## config.mk

```make
export PLATFORM = ihp-sg13g2
export DESIGN_NAME = hazard_ctrl
export DESIGN_NICKNAME = d
export VERILOG_FILES = /design/src/rtl/hazard_ctrl_pkg.sv /design/src/rtl/hazard_ctrl_fwd_unit.sv /design/src/rtl/hazard_ctrl.sv
export SDC_FILE = /design/constraint.sdc
export NUM_CORES = 1
export LEC_CHECK = 0
export ABC_CLOCK_PERIOD_IN_PS = 1300
export BUFFER_PORTS_ARGS = -buffer_cell sg13g2_buf_2
export CAP_MARGIN = 20
export CORE_UTILIZATION = 25
export DETAILED_ROUTE_END_ITERATION = 7
export HOLD_SLACK_MARGIN = 0.06
export PLACE_DENSITY_LB_ADDON = 0.08
export SLEW_MARGIN = 15
export SYNTH_ARGS = -nofsm -noshare
export SYNTH_HDL_FRONTEND = slang
export SYNTH_SLANG_ARGS = --single-unit
```

## constraint.sdc

```tcl
create_clock -name clk -period 1.3 [get_ports clk]
set_input_delay 0.13 -clock clk [delete_from_list [all_inputs] [get_ports clk]]
set_output_delay 0.13 -clock clk [all_outputs]
set_load 0.05 [all_outputs]
```

## src/rtl/hazard_ctrl_pkg.sv

```systemverilog
// hazard_ctrl_pkg: shared FSM encoding, forwarding selects and register-match helper
package hazard_ctrl_pkg;
  typedef enum logic [1:0] {RUN = 2'd0, MEM_WAIT = 2'd1, ERR = 2'd2} state_t;
  localparam logic [1:0] FWD_RF  = 2'b00;
  localparam logic [1:0] FWD_WB  = 2'b01;
  localparam logic [1:0] FWD_MEM = 2'b10;
  localparam int TIMEOUT_DEF = 16;
  // $0 is hardwired, so it never creates a dependency
  function automatic logic hit(input logic [4:0] a, input logic [4:0] b);
    return (a != 5'd0) && (a == b);
  endfunction
endpackage

```

## src/rtl/hazard_ctrl_fwd_unit.sv

```systemverilog
// hazard_ctrl_fwd_unit: combinational E-operand and D-branch-compare forwarding selects
module hazard_ctrl_fwd_unit
  import hazard_ctrl_pkg::*;
(
  input  logic [4:0] rs_e,
  input  logic [4:0] rt_e,
  input  logic [4:0] rs_d,
  input  logic [4:0] rt_d,
  input  logic [4:0] wreg_m,
  input  logic [4:0] wreg_w,
  input  logic       rfwe_m,
  input  logic       rfwe_w,
  input  logic       mtorf_m,
  output logic [1:0] fwd_a_e,
  output logic [1:0] fwd_b_e,
  output logic       fwd_a_d,
  output logic       fwd_b_d
);
  assign fwd_a_e = (rfwe_m && hit(wreg_m, rs_e)) ? FWD_MEM :
                   (rfwe_w && hit(wreg_w, rs_e)) ? FWD_WB : FWD_RF;
  assign fwd_b_e = (rfwe_m && hit(wreg_m, rt_e)) ? FWD_MEM :
                   (rfwe_w && hit(wreg_w, rt_e)) ? FWD_WB : FWD_RF;
  // a load in M has no ALU result to offer the branch comparator
  assign fwd_a_d = rfwe_m && !mtorf_m && hit(wreg_m, rs_d);
  assign fwd_b_d = rfwe_m && !mtorf_m && hit(wreg_m, rt_d);
endmodule

```

## src/rtl/hazard_ctrl.sv

```systemverilog
// hazard_ctrl: stall/flush priority, memory-wait FSM with timeout, and stall-cycle counter
module hazard_ctrl
  import hazard_ctrl_pkg::*;
#(
  parameter int TIMEOUT = TIMEOUT_DEF,
  parameter int CNT_W   = 16
) (
  input  logic             clk,
  input  logic             rst_n,
  input  logic [4:0]       rs_d,
  input  logic [4:0]       rt_d,
  input  logic             branch_d,
  input  logic             jump_d,
  input  logic             pcsrc_d,
  input  logic [4:0]       rs_e,
  input  logic [4:0]       rt_e,
  input  logic [4:0]       wreg_e,
  input  logic [4:0]       wreg_m,
  input  logic [4:0]       wreg_w,
  input  logic             rfwe_e,
  input  logic             rfwe_m,
  input  logic             rfwe_w,
  input  logic             mtorf_e,
  input  logic             mtorf_m,
  input  logic             dmwe_m,
  input  logic             dm_ready,
  output logic             stall_f,
  output logic             stall_d,
  output logic             stall_e,
  output logic             stall_m,
  output logic             flush_d,
  output logic             flush_e,
  output logic             flush_w,
  output logic [1:0]       fwd_a_e,
  output logic [1:0]       fwd_b_e,
  output logic             fwd_a_d,
  output logic             fwd_b_d,
  output logic             mem_err,
  output logic [CNT_W-1:0] stall_cnt
);
  localparam int WW = $clog2(TIMEOUT + 1);
  state_t        state;
  logic [WW-1:0] wait_cnt;
  logic [WW-1:0] wait_nxt;
  logic [1:0]    a_e;
  logic [1:0]    b_e;
  logic          a_d;
  logic          b_d;
  logic          memwait;
  logic          hold;
  logic          dep_e;
  logic          dep_m;
  logic          dstall;

  hazard_ctrl_fwd_unit u_fwd (
    .rs_e(rs_e), .rt_e(rt_e), .rs_d(rs_d), .rt_d(rt_d),
    .wreg_m(wreg_m), .wreg_w(wreg_w),
    .rfwe_m(rfwe_m), .rfwe_w(rfwe_w), .mtorf_m(mtorf_m),
    .fwd_a_e(a_e), .fwd_b_e(b_e), .fwd_a_d(a_d), .fwd_b_d(b_d)
  );

  assign memwait  = (mtorf_m || dmwe_m) && !dm_ready && (state != ERR);
  assign hold     = (state == ERR) || memwait;
  assign dep_e    = hit(wreg_e, rs_d) || hit(wreg_e, rt_d);
  assign dep_m    = hit(wreg_m, rs_d) || hit(wreg_m, rt_d);
  assign dstall   = !hold && ((mtorf_e && dep_e) || (branch_d && ((rfwe_e && dep_e) || (mtorf_m && dep_m))));
  assign wait_nxt = wait_cnt + 1'b1;

  // every control output is forced quiet while reset is asserted
  assign stall_f = rst_n && (hold || dstall);
  assign stall_d = rst_n && (hold || dstall);
  assign stall_e = rst_n && hold;
  assign stall_m = rst_n && hold;
  assign flush_w = rst_n && hold;
  assign flush_e = rst_n && dstall;
  assign flush_d = rst_n && !hold && !dstall && (pcsrc_d || jump_d);
  assign fwd_a_e = rst_n ? a_e : FWD_RF;
  assign fwd_b_e = rst_n ? b_e : FWD_RF;
  assign fwd_a_d = rst_n && a_d;
  assign fwd_b_d = rst_n && b_d;

  always_ff @(posedge clk or negedge rst_n) begin
    if (!rst_n) begin
      state     <= RUN;
      wait_cnt  <= '0;
      mem_err   <= 1'b0;
      stall_cnt <= '0;
    end else begin
      if (stall_f && stall_cnt != '1) stall_cnt <= stall_cnt + 1'b1;
      if (state == RUN && memwait) begin
        state    <= MEM_WAIT;
        wait_cnt <= '0;
      end else if (state == MEM_WAIT) begin
        if (!memwait) state <= RUN;
        else if (wait_nxt == WW'(TIMEOUT - 1)) begin
          state   <= ERR;
          mem_err <= 1'b1;
        end else wait_cnt <= wait_nxt;
      end
    end
  end
endmodule

```

## ihp-sg13g2_excerpts/config.mk

```make
# Excerpt of ihp-sg13g2/config.mk
# A value set with ?= is a default, which the design's own settings replace.
export DONT_USE_CELLS += \
sg13g2_lgcp_1 \
sg13g2_sighold \
sg13g2_slgcp_1 \
sg13g2_dfrbp_2
export MIN_ROUTING_LAYER    ?= Metal2
export MAX_ROUTING_LAYER    ?= Metal5
```

## ihp-sg13g2_excerpts/tech.lef

```lef
# Excerpt of ihp-sg13g2/lef/sg13g2_tech.lef
LAYER Metal2
  TYPE ROUTING ;
  DIRECTION VERTICAL ;
  PITCH 0.48 ;
  WIDTH 0.20 ;
END Metal2
LAYER Metal3
  TYPE ROUTING ;
  DIRECTION HORIZONTAL ;
  PITCH 0.42 ;
  WIDTH 0.20 ;
END Metal3
LAYER Metal4
  TYPE ROUTING ;
  DIRECTION VERTICAL ;
  PITCH 0.48 ;
  WIDTH 0.20 ;
END Metal4
LAYER Metal5
  TYPE ROUTING ;
  DIRECTION HORIZONTAL ;
  PITCH 0.42 ;
  WIDTH 0.20 ;
END Metal5
# Excerpt of ihp-sg13g2/lef/sg13g2_stdcell.lef
SITE CoreSite
  CLASS CORE ;
  SIZE 0.48 BY 3.78 ;
END CoreSite
```

## ihp-sg13g2_excerpts/setRC.tcl

```tcl
# Excerpt of ihp-sg13g2/setRC.tcl
# Resistance in kohm and capacitance in pF, per um of wire. Final timing uses extracted values instead.
set_layer_rc -layer Metal2 -resistance 2.53519E-03 -capacitance 1.69121E-04
set_layer_rc -layer Metal3 -resistance 1.54329E-03 -capacitance 1.82832E-04
set_layer_rc -layer Metal4 -resistance 6.31424E-04 -capacitance 1.66454E-04
set_layer_rc -layer Metal5 -resistance 6.84051E-04 -capacitance 8.57431E-05
set_wire_rc -signal -resistance 2.07259E-03 -capacitance 1.73072E-04
set_wire_rc -clock -resistance 2.48603E-03 -capacitance 1.44812E-04
```

## ihp-sg13g2_excerpts/cells.lib

```liberty
/* Excerpt of the cell library that the flow read, with its values unchanged. It holds, for a
   selection of cell families, the type with the most total area after synthesis (run 1). It also
   covers part of the worst setup path after layout (run 1). Delay tables are given for some arcs of
   that path, cut to the rows and columns near its slews and loads. Of an arc's conditions, only
   those that set its delay on the path are kept. Everything else is left out. */
/* ihp-sg13g2/lib/sg13g2_stdcell_typ_1p20V_25C.lib */
library (sg13g2_stdcell_typ_1p20V_25C) {
  delay_model : table_lookup;
  capacitive_load_unit (1,pf);
  leakage_power_unit : "1pW";
  time_unit : "1ns";
  voltage_unit : "1V";
  nom_temperature : 25;
  nom_voltage : 1.2;
  operating_conditions (sg13g2_stdcell_typ_1p20V_25C) {
    process : 1;
    temperature : 25;
    voltage : 1.2;
  }
  lu_table_template (TIMING_DELAY_7x7ds1) {
    variable_1 : input_net_transition;
    variable_2 : total_output_net_capacitance;
  }
  cell (sg13g2_a221oi_1) {
    area : 14.5152;
    pin (Y) {
      direction : "output";
      function : "!((A1*A2)+(B1*B2)+C1)";
      max_capacitance : 0.3;
      timing () {
        related_pin : "A2";
        timing_sense : negative_unate;
        timing_type : combinational;
        when : "(A1 * !B1 * !B2 * !C1)";
        cell_fall (TIMING_DELAY_7x7ds1) {
          index_1 ("0.0186, 0.0966");
          index_2 ("0.001, 0.0234");
          values ( \
            "0.0552026, 0.155315", \
            "0.0883934, 0.192661" \
          );
        }
      }
    }
    pin (A1) {
      direction : "input";
      capacitance : 0.00296655;
    }
    pin (A2) {
      direction : "input";
      capacitance : 0.00300247;
    }
    pin (B1) {
      direction : "input";
      capacitance : 0.00292453;
    }
    pin (B2) {
      direction : "input";
      capacitance : 0.00302059;
    }
    pin (C1) {
      direction : "input";
      capacitance : 0.0028559;
    }
  }
  cell (sg13g2_buf_16) {
    area : 45.36;
    pin (X) {
      direction : "output";
      function : "A";
      max_capacitance : 4.8;
      timing () {
        related_pin : "A";
        timing_sense : positive_unate;
        timing_type : combinational;
        cell_rise (TIMING_DELAY_7x7ds1) {
          index_1 ("0.0186, 0.0966");
          index_2 ("0.001, 0.3744, 0.624");
          values ( \
            "0.0559696, 0.129942, 0.174003", \
            "0.09361, 0.168776, 0.212744" \
          );
        }
      }
    }
    pin (A) {
      direction : "input";
      capacitance : 0.0170499;
    }
  }
  cell (sg13g2_buf_8) {
    area : 23.5872;
    pin (X) {
      direction : "output";
      function : "A";
      max_capacitance : 2.4;
      timing () {
        related_pin : "A";
        timing_sense : positive_unate;
        timing_type : combinational;
        cell_fall (TIMING_DELAY_7x7ds1) {
          index_1 ("0.0186, 0.0966, 0.174");
          index_2 ("0.001, 0.1872");
          values ( \
            "0.0630408, 0.128584", \
            "0.100198, 0.166951", \
            "0.124937, 0.193854" \
          );
        }
      }
    }
    pin (A) {
      direction : "input";
      capacitance : 0.00856578;
    }
  }
  cell (sg13g2_dfrbpq_1) {
    area : 48.9888;
    cell_leakage_power : 510.516;
    pin (Q) {
      direction : "output";
      function : "IQ";
      max_capacitance : 0.3;
    }
    pin (CLK) {
      direction : "input";
      capacitance : 0.00276968;
    }
    pin (D) {
      direction : "input";
      capacitance : 0.00141962;
    }
    pin (RESET_B) {
      direction : "input";
      capacitance : 0.00508666;
    }
    ff (IQ,IQN) {
      clear : "RESET_B'";
      clocked_on : "CLK";
      next_state : "D";
    }
  }
  cell (sg13g2_inv_1) {
    area : 5.4432;
    cell_leakage_power : 63.0032;
    pin (Y) {
      direction : "output";
      function : "!(A)";
      max_capacitance : 0.3;
    }
    pin (A) {
      direction : "input";
      capacitance : 0.00286745;
    }
  }
  cell (sg13g2_inv_8) {
    area : 18.144;
    pin (Y) {
      direction : "output";
      function : "!(A)";
      max_capacitance : 2.4;
      timing () {
        related_pin : "A";
        timing_sense : negative_unate;
        timing_type : combinational;
        cell_rise (TIMING_DELAY_7x7ds1) {
          index_1 ("0.0186, 0.0966");
          index_2 ("0.001, 0.1872");
          values ( \
            "0.0163317, 0.0846279", \
            "0.0300496, 0.127015" \
          );
        }
      }
    }
    pin (A) {
      direction : "input";
      capacitance : 0.0224507;
    }
  }
  cell (sg13g2_nand3_1) {
    area : 9.072;
    cell_leakage_power : 87.1848;
    pin (Y) {
      direction : "output";
      function : "!(A*B*C)";
      max_capacitance : 0.3;
      timing () {
        related_pin : "A";
        timing_sense : negative_unate;
        timing_type : combinational;
        cell_fall (TIMING_DELAY_7x7ds1) {
          index_1 ("0.0186, 0.0966");
          index_2 ("0.001, 0.0234");
          values ( \
            "0.0439296, 0.180243", \
            "0.0694206, 0.217081" \
          );
        }
      }
    }
    pin (A) {
      direction : "input";
      capacitance : 0.00287977;
    }
    pin (B) {
      direction : "input";
      capacitance : 0.00300949;
    }
    pin (C) {
      direction : "input";
      capacitance : 0.00297917;
    }
  }
  cell (sg13g2_nor3_2) {
    area : 16.3296;
    pin (Y) {
      direction : "output";
      function : "!(A+B+C)";
      max_capacitance : 0.6;
      timing () {
        related_pin : "A";
        timing_sense : negative_unate;
        timing_type : combinational;
        cell_rise (TIMING_DELAY_7x7ds1) {
          index_1 ("0.0186, 0.0966");
          index_2 ("0.001, 0.0468");
          values ( \
            "0.0698204, 0.274513", \
            "0.0948904, 0.301871" \
          );
        }
      }
    }
    pin (A) {
      direction : "input";
      capacitance : 0.00575969;
    }
    pin (B) {
      direction : "input";
      capacitance : 0.0057518;
    }
    pin (C) {
      direction : "input";
      capacitance : 0.00557185;
    }
  }
  cell (sg13g2_nor4_1) {
    area : 10.8864;
    cell_leakage_power : 99.7618;
    pin (Y) {
      direction : "output";
      function : "!(A+B+C+D)";
      max_capacitance : 0.3;
    }
    pin (A) {
      direction : "input";
      capacitance : 0.00298675;
    }
    pin (B) {
      direction : "input";
      capacitance : 0.003003;
    }
    pin (C) {
      direction : "input";
      capacitance : 0.00297233;
    }
    pin (D) {
      direction : "input";
      capacitance : 0.00283259;
    }
  }
  cell (sg13g2_xor2_1) {
    area : 14.5152;
    cell_leakage_power : 184.817;
    pin (X) {
      direction : "output";
      function : "(A^B)";
      max_capacitance : 0.3;
      timing () {
        related_pin : "A";
        timing_sense : positive_unate;
        timing_type : combinational;
        when : "!B";
        cell_fall (TIMING_DELAY_7x7ds1) {
          index_1 ("0.0186, 0.0966, 0.174");
          index_2 ("0.001, 0.0234, 0.039");
          values ( \
            "0.0876569, 0.14919, 0.184604", \
            "0.116582, 0.179129, 0.214719", \
            "0.136023, 0.200303, 0.236138" \
          );
        }
      }
    }
    pin (A) {
      direction : "input";
      capacitance : 0.00574527;
    }
    pin (B) {
      direction : "input";
      capacitance : 0.00513561;
    }
  }
}
```

# Word-level counts from Yosys, hierarchy flattened
# Cells that the tools add are included.
# classes
n_reduce_logical	53
bitwise	1
eq_ne	15
mux	14
n_addsub	2
# ops
operator	n
$eq 5x5->1	8
$logic_and 1x1->1	32
$mux 5	4
$add 16x1->16 const B	1
$mux 2	8
$ne 16x16->1 const B	1
$reduce_bool 5->1	3
$logic_or 1x1->1	8
$add 5x1->5 const B	1
$eq 5x4->1 const B	1
$logic_not 1->1	4
$ne 2x2->1 const B	2
$reduce_and 4->1	1
$reduce_bool 2->1	2
$ne 3x1->1 const B	1
$reduce_and 3->1	1
$eq 2x1->1 const B	1
$eq 2x2->1 const B	1
$logic_not 2->1	1
$mux 1	2
$reduce_and 2->1	1
$not 1->1	1
# word_totals
reg_bits	24

# Depth between registers and ports, before layout
# Gate-level depths: netlist (run 1).
# depth
word_depth	11
ltp_mapped	9
ltp_nobuf	7

# Cells and area by module
# A second synthesis (run 1) with hierarchy kept.
# unflattened
cells_unflattened	233
area_unflattened_um2	3418.1
# modules_own_cells
module	area_each_um2	seq_area_each_um2	instances	cells_each
hazard_ctrl	2790.3	1175.7	1	184
hazard_ctrl_fwd_unit	627.8	0.0	1	49

# Least setup slack after synthesis (run 1)
# OpenSTA, ideal clock, no wires.
# synth_timing
kind	register to output
from	register state[0]
to	output stall_f
setup_slack_ps	-353
t_arrival_ps	1523
stages_incl_launch_ff	9
path_buffers	4
path_cell_list	dfrbpq_1 -> buf_1 -> nand2b_1 -> a21oi_1 -> a221oi_1 -> buf_4 -> buf_16 -> inv_1 -> buf_1
# synth_between
elab_chain_len	7
word_cells_on_any_way	8
cone_classes	eq/ne (2); reduce/logical (6)
# synth_rtl
item	line_no	rtl
from (decl)	hazard_ctrl.sv:42	state_t state;
from (signal assigned)	hazard_ctrl.sv:84	state <= RUN;
from (signal assigned)	hazard_ctrl.sv:91	state <= MEM_WAIT;
from (signal assigned)	hazard_ctrl.sv:94	if (!memwait) state <= RUN;
$ne 2x2->1	hazard_ctrl.sv:62	assign memwait = (mtorf_m || dmwe_m) && !dm_ready && (state != ERR);
$logic_and 1x1->1	hazard_ctrl.sv:62	
$logic_or 1x1->1 (*)	hazard_ctrl.sv:63	assign hold = (state == ERR) || memwait;
$logic_not 1->1	hazard_ctrl.sv:66	assign dstall = !hold && ((mtorf_e && dep_e) || (branch_d && ((rfwe_e && dep_e) || (mtorf_m && dep_m))));
$logic_and 1x1->1	hazard_ctrl.sv:66	
$logic_or 1x1->1 (*)	n/a	
$logic_and 1x1->1 (*)	n/a	
to (decl)	hazard_ctrl.sv:27	output logic stall_f,
# Every way passes the cells marked *; elsewhere a longest branch is shown, timed or not.

# Worst setup path in the final report (run 1)
# layout_timing
from	input wreg_e[1]
to	output stall_d
# layout_between
elab_chain_len	10
word_cells_on_any_way	14
cone_classes	eq/ne (2); reduce/logical (12)
# layout_rtl
item	line_no	rtl
from (decl)	hazard_ctrl.sv:17	input logic [4:0] wreg_e,
$eq 5x5->1 / $reduce_bool 5->1 (equally long branches)	hazard_ctrl_pkg.sv:10	return (a != 5'd0) && (a == b);
$logic_and 1x1->1	hazard_ctrl_pkg.sv:10	
$logic_or 1x1->1 (*)	hazard_ctrl.sv:64	assign dep_e = hit(wreg_e, rs_d) || hit(wreg_e, rt_d);
$logic_and 1x1->1	hazard_ctrl.sv:66	
$logic_or 1x1->1	hazard_ctrl.sv:66	
$logic_and 1x1->1	hazard_ctrl.sv:66	
$logic_or 1x1->1 (*)	hazard_ctrl.sv:66	
$logic_and 1x1->1 (*)	hazard_ctrl.sv:66	
$logic_or 1x1->1 (*)	hazard_ctrl.sv:71	assign stall_d = rst_n && (hold || dstall);
$logic_and 1x1->1 (*)	hazard_ctrl.sv:71	
to (decl)	hazard_ctrl.sv:28	output logic stall_d,
# Marked as above.

# The excerpt's cells in the synthesized netlist (run 1)
# synth_cells_by_type
lib_cell	n	total_area_um2
dfrbpq_1	24	1175.7
xor2_1	35	508.0
nor4_1	13	141.5
nand3_1	13	117.9
inv_1	16	87.1
nor3_2	3	49.0
buf_16	1	45.4
a221oi_1	2	29.0
other types (21)	97	1066.7
total	204	3220.4

# Slew, load and delay along the final worst setup path (run 1)
# Extracted parasitics: loads include the wires, and delays are computed at the effective capacitance, not at the whole load.
# layout_path_start
kind	input to output
port_arrival_ns	0.1300
# layout_path_arcs
lib_cell	arc	edges	wire_delay_in_ns	input_slew_ns	fanout	load_pF	cell_delay_ns
buf_16	A->X	fall->fall	0.0002	0.0005	2	0.0102	0.0561
xor2_1	A->X	fall->fall	0.0001	0.0173	1	0.0066	0.1024
nor3_2	A->Y	fall->rise	0.0000	0.0562	1	0.0072	0.1097
nand3_1	A->Y	rise->fall	0.0001	0.0842	1	0.0041	0.0855
a221oi_1	A2->Y	fall->rise	0.0000	0.0674	1	0.0034	0.1590
buf_2	A->X	rise->rise	0.0000	0.1127	2	0.0102	0.1129
a221oi_1	A2->Y	rise->fall	0.0002	0.0355	1	0.0054	0.0821
buf_4	A->X	fall->fall	0.0001	0.0849	5	0.0397	0.1206
buf_8	A->X	fall->fall	0.0014	0.0452	2	0.0287	0.0854
inv_8	A->Y	fall->rise	0.0004	0.0265	2	0.0372	0.0314
buf_16	A->X	rise->rise	0.0003	0.0268	1	0.0539	0.0702
# layout_path_end
t_arrival_ns	1.1490
t_required_ns	1.1700
setup_slack_ns	0.0210

==> results of run 1 <==
flip-flops by register name, summed over array words and instances (netlist names):
name,flops
stall_cnt,16
wait_cnt,5
state,2
mem_err,1
synthesized netlist by cell type, drive strengths merged:
| library cell | count | share of area |
|---|---|---|
| a21o | 4 | 0.016 |
| a21oi | 4 | 0.011 |
| a221oi | 2 | 0.0090 |
| a22oi | 4 | 0.013 |
| and2 | 2 | 0.0056 |
| buf | 7 | 0.030 |
| dfrbpq | 24 | 0.37 |
| inv | 16 | 0.027 |
| mux2 | 2 | 0.011 |
| nand2 | 11 | 0.026 |
| nand2b | 6 | 0.017 |
| nand3 | 13 | 0.037 |
| nand4 | 4 | 0.014 |
| nor2 | 7 | 0.016 |
| nor2b | 3 | 0.0096 |
| nor3 | 16 | 0.052 |
| nor4 | 17 | 0.071 |
| o21ai | 2 | 0.0056 |
| or2 | 3 | 0.0085 |
| or3 | 1 | 0.0039 |
| or4 | 2 | 0.0090 |
| xnor2 | 19 | 0.086 |
| xor2 | 35 | 0.16 |
cells in the final DEF (no fill, tap or decap):
cell type,netlist,layout
sg13g2_a22oi_1,4,4
sg13g2_o21ai_1,2,2
sg13g2_dfrbpq_1,24,16
sg13g2_a21o_1,4,4
sg13g2_and2_1,2,2
sg13g2_nor2_2,0,1
sg13g2_xnor2_1,19,19
sg13g2_mux2_1,2,2
sg13g2_inv_8,0,1
sg13g2_nor3_1,13,7
sg13g2_nand2b_1,6,5
sg13g2_xor2_1,35,35
sg13g2_nor3_2,3,9
sg13g2_nand4_1,4,4
sg13g2_or3_1,1,1
sg13g2_buf_4,1,10
sg13g2_a21oi_1,4,3
sg13g2_nor4_1,13,5
sg13g2_or4_1,2,2
sg13g2_nand3_1,13,13
sg13g2_nand2_1,10,10
sg13g2_a21oi_2,0,1
sg13g2_nand2b_2,0,1
sg13g2_or2_1,3,3
sg13g2_buf_1,5,39
sg13g2_nor2_1,7,6
sg13g2_nor2b_2,1,3
sg13g2_nor4_2,4,12
sg13g2_dfrbpq_2,0,8
sg13g2_inv_1,16,15
sg13g2_buf_2,0,72
sg13g2_a221oi_1,2,2
sg13g2_buf_16,1,5
sg13g2_nand2_2,1,1
sg13g2_buf_8,0,8
through the flow:
stage / setup WS (ps) / hold WS, ps / instance area (um2) / std cells
6_report: 21.0 / 282 / 4800 / 331
5_1_grt: -87.8 / 292 / 4800 / 331
4_1_cts: -43.1 / 287 / 4590 / 327
3_5_place_dp: -295 / 273 / 4240 / 319
3_3_place_gp: -254 / 274 / 4240 / 319
2_1_floorplan: -3.93 / 227 / 3270 / 204
final timing paths:
path,startpoint,end,slack (ps),cells after the start
setup / recovery,wreg_e[1],stall_d,20,11
hold / removal,mem_err$_DFFE_PN0P_,mem_err$_DFFE_PN0P_,280,1
setup reg to reg,stall_cnt[11]$_DFFE_PN0P_,stall_cnt[7]$_DFFE_PN0P_,80,7
hold reg to reg,mem_err$_DFFE_PN0P_,mem_err$_DFFE_PN0P_,280,1
max in group asynchronous,rst_n,stall_cnt[6]$_DFFE_PN0P_,590,3
min in group asynchronous,rst_n,stall_cnt[12]$_DFFE_PN0P_,290,2
layer usage:
layer   part of all wire  vias up  global-route usage  wire length [um]
Metal5                 0        -                   0                 0
Metal4            0.0093        0                   0                76
Metal3              0.43       14              0.0804              3470
Metal2              0.56      711               0.125              4590
Metal1                 -      974                   -                 -
repair_timing:
| action | 4_1_cts | 5_1_grt |
|---|---|---|
| setup buffers | 1 | 4 |
| endpoints found under the setup margin | 19 | 22 |
| pin swaps | 17 | 28 |
| resized for setup | 24 | 17 |
power groups by stage:
| stage | Combinational [mW] | Sequential, mW | Clock (mW) |
|---|---|---|---|
| finish | 0.928 | 1.34 | 0.325 |
| global route | 0.993 | 1.36 | 0.370 |
| CTS | 0.916 | 1.35 | 0.340 |
| detailed placement | 0.866 | 1.36 | 0 |
| global placement | 0.871 | 1.36 | 0 |
| floorplan | 0.292 | 1.61 | 0 |
cell type report:
cell class	count	area (um2)	area share
clock buffers	7	87.1	0.0181
inverters	16	99.8	0.0208
multi-input cells	157	2010	0.420
flip-flops and latches	24	1190	0.248
repair buffers	127	1410	0.294
cell families (layout without fill, tap and decap cells):
group,Yosys count,after routing
XOR/XNOR,54,54
AO/OA/AOI/OAI,16,16
buffers and inverters,23,150
AND/OR/NAND/NOR,85,85
multiplexers,2,2
flip-flops,24,24
==> reports/qor.log, run 1 <==
qor: clock_tree.cts_sinks 24
qor: routing.via_count 1699
qor: logic_synthesis.synthXorXnorAreaFrac 0.243
qor: die.rows 29
qor: grt.antenna_violations_before_repair 0
qor: routing.drt_pre_antenna_iters 4
qor: die.start_util 0.260
qor: power.p_per_area 541 mW/mm2
qor: layout.drive_above_1_share 0.399
qor: timing.rsz0062_at_grt true
qor: grt.grt_start_max_net_pins 9
qor: placement.finalWeightedCongestion 0.578
qor: clock_tree.cts_buffers 5
qor: timing.post-route-period-util 0.984
qor: layout.filler_instances 815
qor: logic_synthesis.synthesis.yosys.warnings 1
qor: die.die_height 149 um
qor: status.run_status completed
qor: routing.totalWireLength 8130 um
qor: timing.maximum_clock_frequency 0.782 GHz
qor: grt.grt_pass1_vias 1894
qor: timing.hold_viol 0
qor: logic_synthesis.syn-mean-instance-area 15.8 um2
qor: layout.finish.net_count 378
qor: timing.setup_violations 0
qor: clock_tree.clock_tree.root_cell sg13g2_buf_4
qor: routing.antenna_violating_nets_post_route 0
qor: placement.dpl.hpwl 6690 um
qor: power.power.switching 0.829 mW
qor: worst_setup_path.path_max_fanout 5
qor: power.sequentialPowerShare 0.517
qor: clock_tree.count_of_hold_buffers_inserted_by_post_cts_repair 0
qor: worst_setup_path.cp.required 1170 ps
qor: grt.grt_remaining_overflow 0
qor: timing.final-max-slew-violation-count 0
qor: logic_synthesis.synth_sequential_area_ratio 0.365
qor: die.tap_cells 0
qor: timing.tightest_slew 243 ps
qor: worst_setup_path.worst_path_largest_cell_delay 160 ps
qor: logic_synthesis.postSynthRegisterBits 24
qor: logic_synthesis.synth_comb_area_leader simple AND/OR/NAND/NOR gates
qor: die.design.portCount 77
qor: worst_setup_path.slowest_stage sg13g2_a221oi_1
qor: logic_synthesis.compound_cell_area_share_of_the_yosys_netlist 0.0552
qor: logic_synthesis.count_of_cell_types_in_the_netlist 29
qor: die.area_of_the_die 0.0221 mm2
qor: power.power.combinational.fraction 0.357
qor: clock_tree.cts_tree built
qor: clock_tree.clk_transition_reported_paths 40 ps
qor: worst_setup_path.cells_along_the_critical_path buf_16 > xor2_1 > nor3_2 > nand3_1 > a221oi_1 > buf_2 > a221oi_1 > buf_4 > buf_8 > inv_8 > buf_16
qor: logic_synthesis.post_synth_and_or_nand_nor_area_fraction 0.268
qor: worst_setup_path.cp_num_buf_inv 6
qor: grt.gr-usage-all-layers 0.0501
qor: worst_setup_path.endpoint_kind output port
qor: die.die_w 149 um
qor: layout.post-route-util 0.388
qor: timing.fanout_violations 0
qor: worst_setup_path.setup.worst_path.start_class input port
qor: power.power.clock.fraction 0.125
qor: grt.global_route_wire_length_before_repair 12400 um
qor: routing.remaining_drc_errors 0
qor: power.netSwitchingFraction 0.319
qor: power.leakagePower 498 nW
qor: timing.final_critical_path_time_including_i_o_delays_and_setup 1280 ps
qor: layout.antenna_cells 0
qor: worst_setup_path.setup.worst_path.class input port to output port
qor: layout.syn2layout_area_growth 49.1%
qor: clock_tree.clock_tree.htree_level_count 2
qor: clock_tree.insertion_delay 190 ps
qor: clock_tree.cts_max_path_buffers 2
qor: timing.relSlewSlack 0.903
qor: logic_synthesis.mux_contribution_to_synthesized_area 0.0113
qor: timing.fin_worst_skew 4.39 ps
qor: die.fp.coreArea 0.0124 mm2
qor: power.p_total 2.60 mW
qor: flow_run.max_cap_viol_count 0
qor: placement.port-buffer-count 76
qor: logic_synthesis.mappedNetlistArea 0.00322 mm2
qor: power.power.internal 1.77 mW
qor: routing.first_iter_violations 73
qor: logic_synthesis.postSynthCellCount 204
qor: routing.ratio_of_routed_vias_to_standard_cells 5.13
qor: logic_synthesis.synth_nets 251
qor: worst_setup_path.kind_of_cell_adding_the_most_delay_to_the_critical_path buffers and inverters
qor: worst_setup_path.arrival_worst_endpoint 1150 ps
qor: power.power.ir.vdd_worst 6.56 mV
qor: routing.route.detailed.wl_per_inst 24.6 um
qor: min_path.timing.hold.worst.class register to register
qor: timing.final.setup.tns 0 ps
No activity file was read; power rests on OpenSTA's default activity.
==> run 2, diff against run 1 <==
PLACE_DENSITY_LB_ADDON = not set   (was 0.08)
REMOVE_ABC_BUFFERS = 1   (was not set)
==> run 2 against run 1 <==
Global-route usage fell by 0.29 points. Critical endpoint is now stall_cnt[14]$_DFFE_PN0P_. Critical path type is now input port to register. Sequential share of layout area is essentially flat. Wire length decreased by 1.6%. Non-clock buffer count fell by 2. Utilization decreased by 0.43 points. Highest routed layer unchanged. Largest cell class unchanged. Cell area fell by 1.1%.
==> reports/qor.log, run 2 (same netlist as run 1, synthesis figures left out) <==
qor: worst_setup_path.endpoint_kind register
qor: clock_tree.cts_tree built
qor: timing.final-max-slew-violation-count 0
qor: routing.ratio_of_routed_vias_to_standard_cells 5.20
qor: layout.regMostFlops stall_cnt
qor: clock_tree.cts_max_path_buffers 2
qor: die.die_height 149 um
qor: die.die_w 149 um
qor: routing.route.detailed.wl_per_inst 24.5 um
qor: routing.routed-wl-metal4 73 um
qor: layout.largest_registers stall_cnt x16, wait_cnt x5, state x2
qor: grt.grt_start_max_net_pins 9
qor: layout.multi_input_area 0.00201 mm2
qor: routing.remaining_drc_errors 0
qor: clock_tree.clock_tree.root_cell sg13g2_buf_4
qor: worst_setup_path.path_max_fanout 7
qor: clock_tree.clock_tree.htree_level_count 2
qor: die.tap_cells 0
qor: worst_setup_path.setup.worst_path.class input port to register
qor: power.leakagePower 501 nW
qor: layout.antenna_cells 0
qor: grt.gr-usage-all-layers 0.0472
qor: timing.tightest_slew 219 ps
qor: power.p_per_area 536 mW/mm2
qor: flow_run.max_cap_viol_count 0
qor: worst_setup_path.setup.worst_path.start_class input port
qor: timing.fin_hold_ws 290 ps
qor: die.area_of_the_die 0.0221 mm2
qor: clock_tree.cts_buffers 5
qor: routing.via_count 1700
qor: routing.metal3RoutedLength 3930 um
qor: routing.first_iter_violations 81
qor: layout.final_common_cell sg13g2_buf_2
qor: timing.maximum_clock_frequency 0.790 GHz
qor: timing.final_critical_path_time_including_i_o_delays_and_setup 1270 ps
qor: worst_setup_path.ff2ff_setup_slack 40 ps
qor: layout.largest_register_ff_count 16
qor: layout.register_area 0.00118 mm2
qor: grt.grt_remaining_overflow 0
qor: timing.fanout_violations 0
qor: worst_setup_path.cp.required 1380 ps
qor: clock_tree.cts_sinks 24
qor: power.p_total 2.54 mW
qor: timing.fin_worst_skew 5.53 ps
qor: grt.global_route_wire_length_before_repair 11700 um
qor: layout.finish.net_count 376
qor: worst_setup_path.worst_r2r_path_depth 7
qor: timing.relSlewSlack 0.913
qor: routing.totalWireLength 8000 um
qor: routing.drt_pre_antenna_iters 4
qor: grt.antenna_violations_before_repair 0
qor: clock_tree.insertion_delay 190 ps
qor: timing.final.setup.tns 0 ps
qor: placement.port-buffer-count 76
qor: worst_setup_path.reg2reg_from stall_cnt[12]$_DFFE_PN0P_
qor: min_path.timing.hold.worst.class register to register
qor: placement.finalWeightedCongestion 0.607
qor: die.design.portCount 77
qor: worst_setup_path.arrival_worst_endpoint 1340 ps
qor: timing.post-route-period-util 0.973
qor: routing.wirelength_metal2 4000 um
qor: power.power.ir.vdd_worst 10.7 mV
qor: die.rows 29
qor: die.start_util 0.260
qor: timing.hold_viol 0
qor: grt.grt_pass1_vias 1842
qor: timing.rsz0062_at_grt true
qor: worst_setup_path.setup.worst_path.start rt_d[1]
qor: clock_tree.clk_transition_reported_paths 50 ps
qor: worst_setup_path.endpoint stall_cnt[14]$_DFFE_PN0P_
qor: status.run_status completed
qor: routing.antenna_violating_nets_post_route 0
qor: layout.drive_above_1_share 0.349
qor: worst_setup_path.rr_endpoint stall_cnt[5]$_DFFE_PN0P_
qor: layout.most-common-layout-cells sg13g2_buf_2 (66), sg13g2_buf_1 (43), sg13g2_xor2_1 (35), sg13g2_dfrbpq_1 (24), sg13g2_xnor2_1 (19)
qor: layout.syn2layout_area_growth 47.4%
qor: placement.dpl.hpwl 6550 um
qor: die.fp.coreArea 0.0124 mm2
qor: timing.setup_violations 0
qor: layout.filler_instances 813
[run 2: cell count changes in the layout (fill, tap and decap cells not counted), sizes merged]
| cell | before | now |
|---|---|---|
| buf | 134 | 130 |
[run 2: what timing repair did]
item,in CTS,in global routing
setup buffers,1,3
gates cloned,0,0
pin swaps,6,33
gates resized for setup,11,33
hold buffers,0,0
endpoints found under the setup margin,10,24
[run 2: metal layers]
layer   vias to the layer above  track usage  share of wire
Metal5                        -            0              0
Metal3                       20       0.0849           0.49
Metal4                        0            0         0.0091
Metal1                      968            -              -
Metal2                      712        0.106           0.50
[run 2: metrics by stage]
stage	cells	setup WS, ps	utilization	area (um2)
finish	327	34.9	0.384	4750
global route	327	-98.5	0.384	4750
CTS	324	-21.4	0.350	4330
detailed placement	318	-209	0.338	4170
global placement	318	-166	0.338	4170
floorplan	197	-1400	-	3120
[run 2: cell type report]
type,instances,area share
flip-flops and latches,24,0.248
clock buffers,5,0.0153
inverters,16,0.0210
multi-input cells,157,0.423
repair buffers,125,0.293
[run 2: how the worst min path moves through the flow]
stage                                           end  slack, ps                      start  cells after the start
after CTS                       mem_err$_DFFE_PN0P_        300        mem_err$_DFFE_PN0P_                      1
after detailed placement        mem_err$_DFFE_PN0P_        280        mem_err$_DFFE_PN0P_                      1
final                      stall_cnt[3]$_DFFE_PN0P_        290   stall_cnt[3]$_DFFE_PN0P_                      1
after global placement    stall_cnt[12]$_DFFE_PN0P_        280  stall_cnt[12]$_DFFE_PN0P_                      1
after floorplan                 mem_err$_DFFE_PN0P_        230                      rst_n                      0
after global routing       stall_cnt[3]$_DFFE_PN0P_        300   stall_cnt[3]$_DFFE_PN0P_                      1
[run 2: where the power goes]
part	internal, mW	switching, mW
clock network	0.142	0.153
logic	0.355	0.542
registers	1.23	0.119
[run 2: worst max-delay path, cell delays in order]
cell and delay [ps]:
sg13g2_buf_8 60, sg13g2_xor2_1 100, sg13g2_nor3_2 100, sg13g2_nand3_1 90
sg13g2_a221oi_1 200, sg13g2_a221oi_1 130, sg13g2_buf_4 130, sg13g2_buf_16 90
sg13g2_nor3_1 130, sg13g2_mux2_1 180
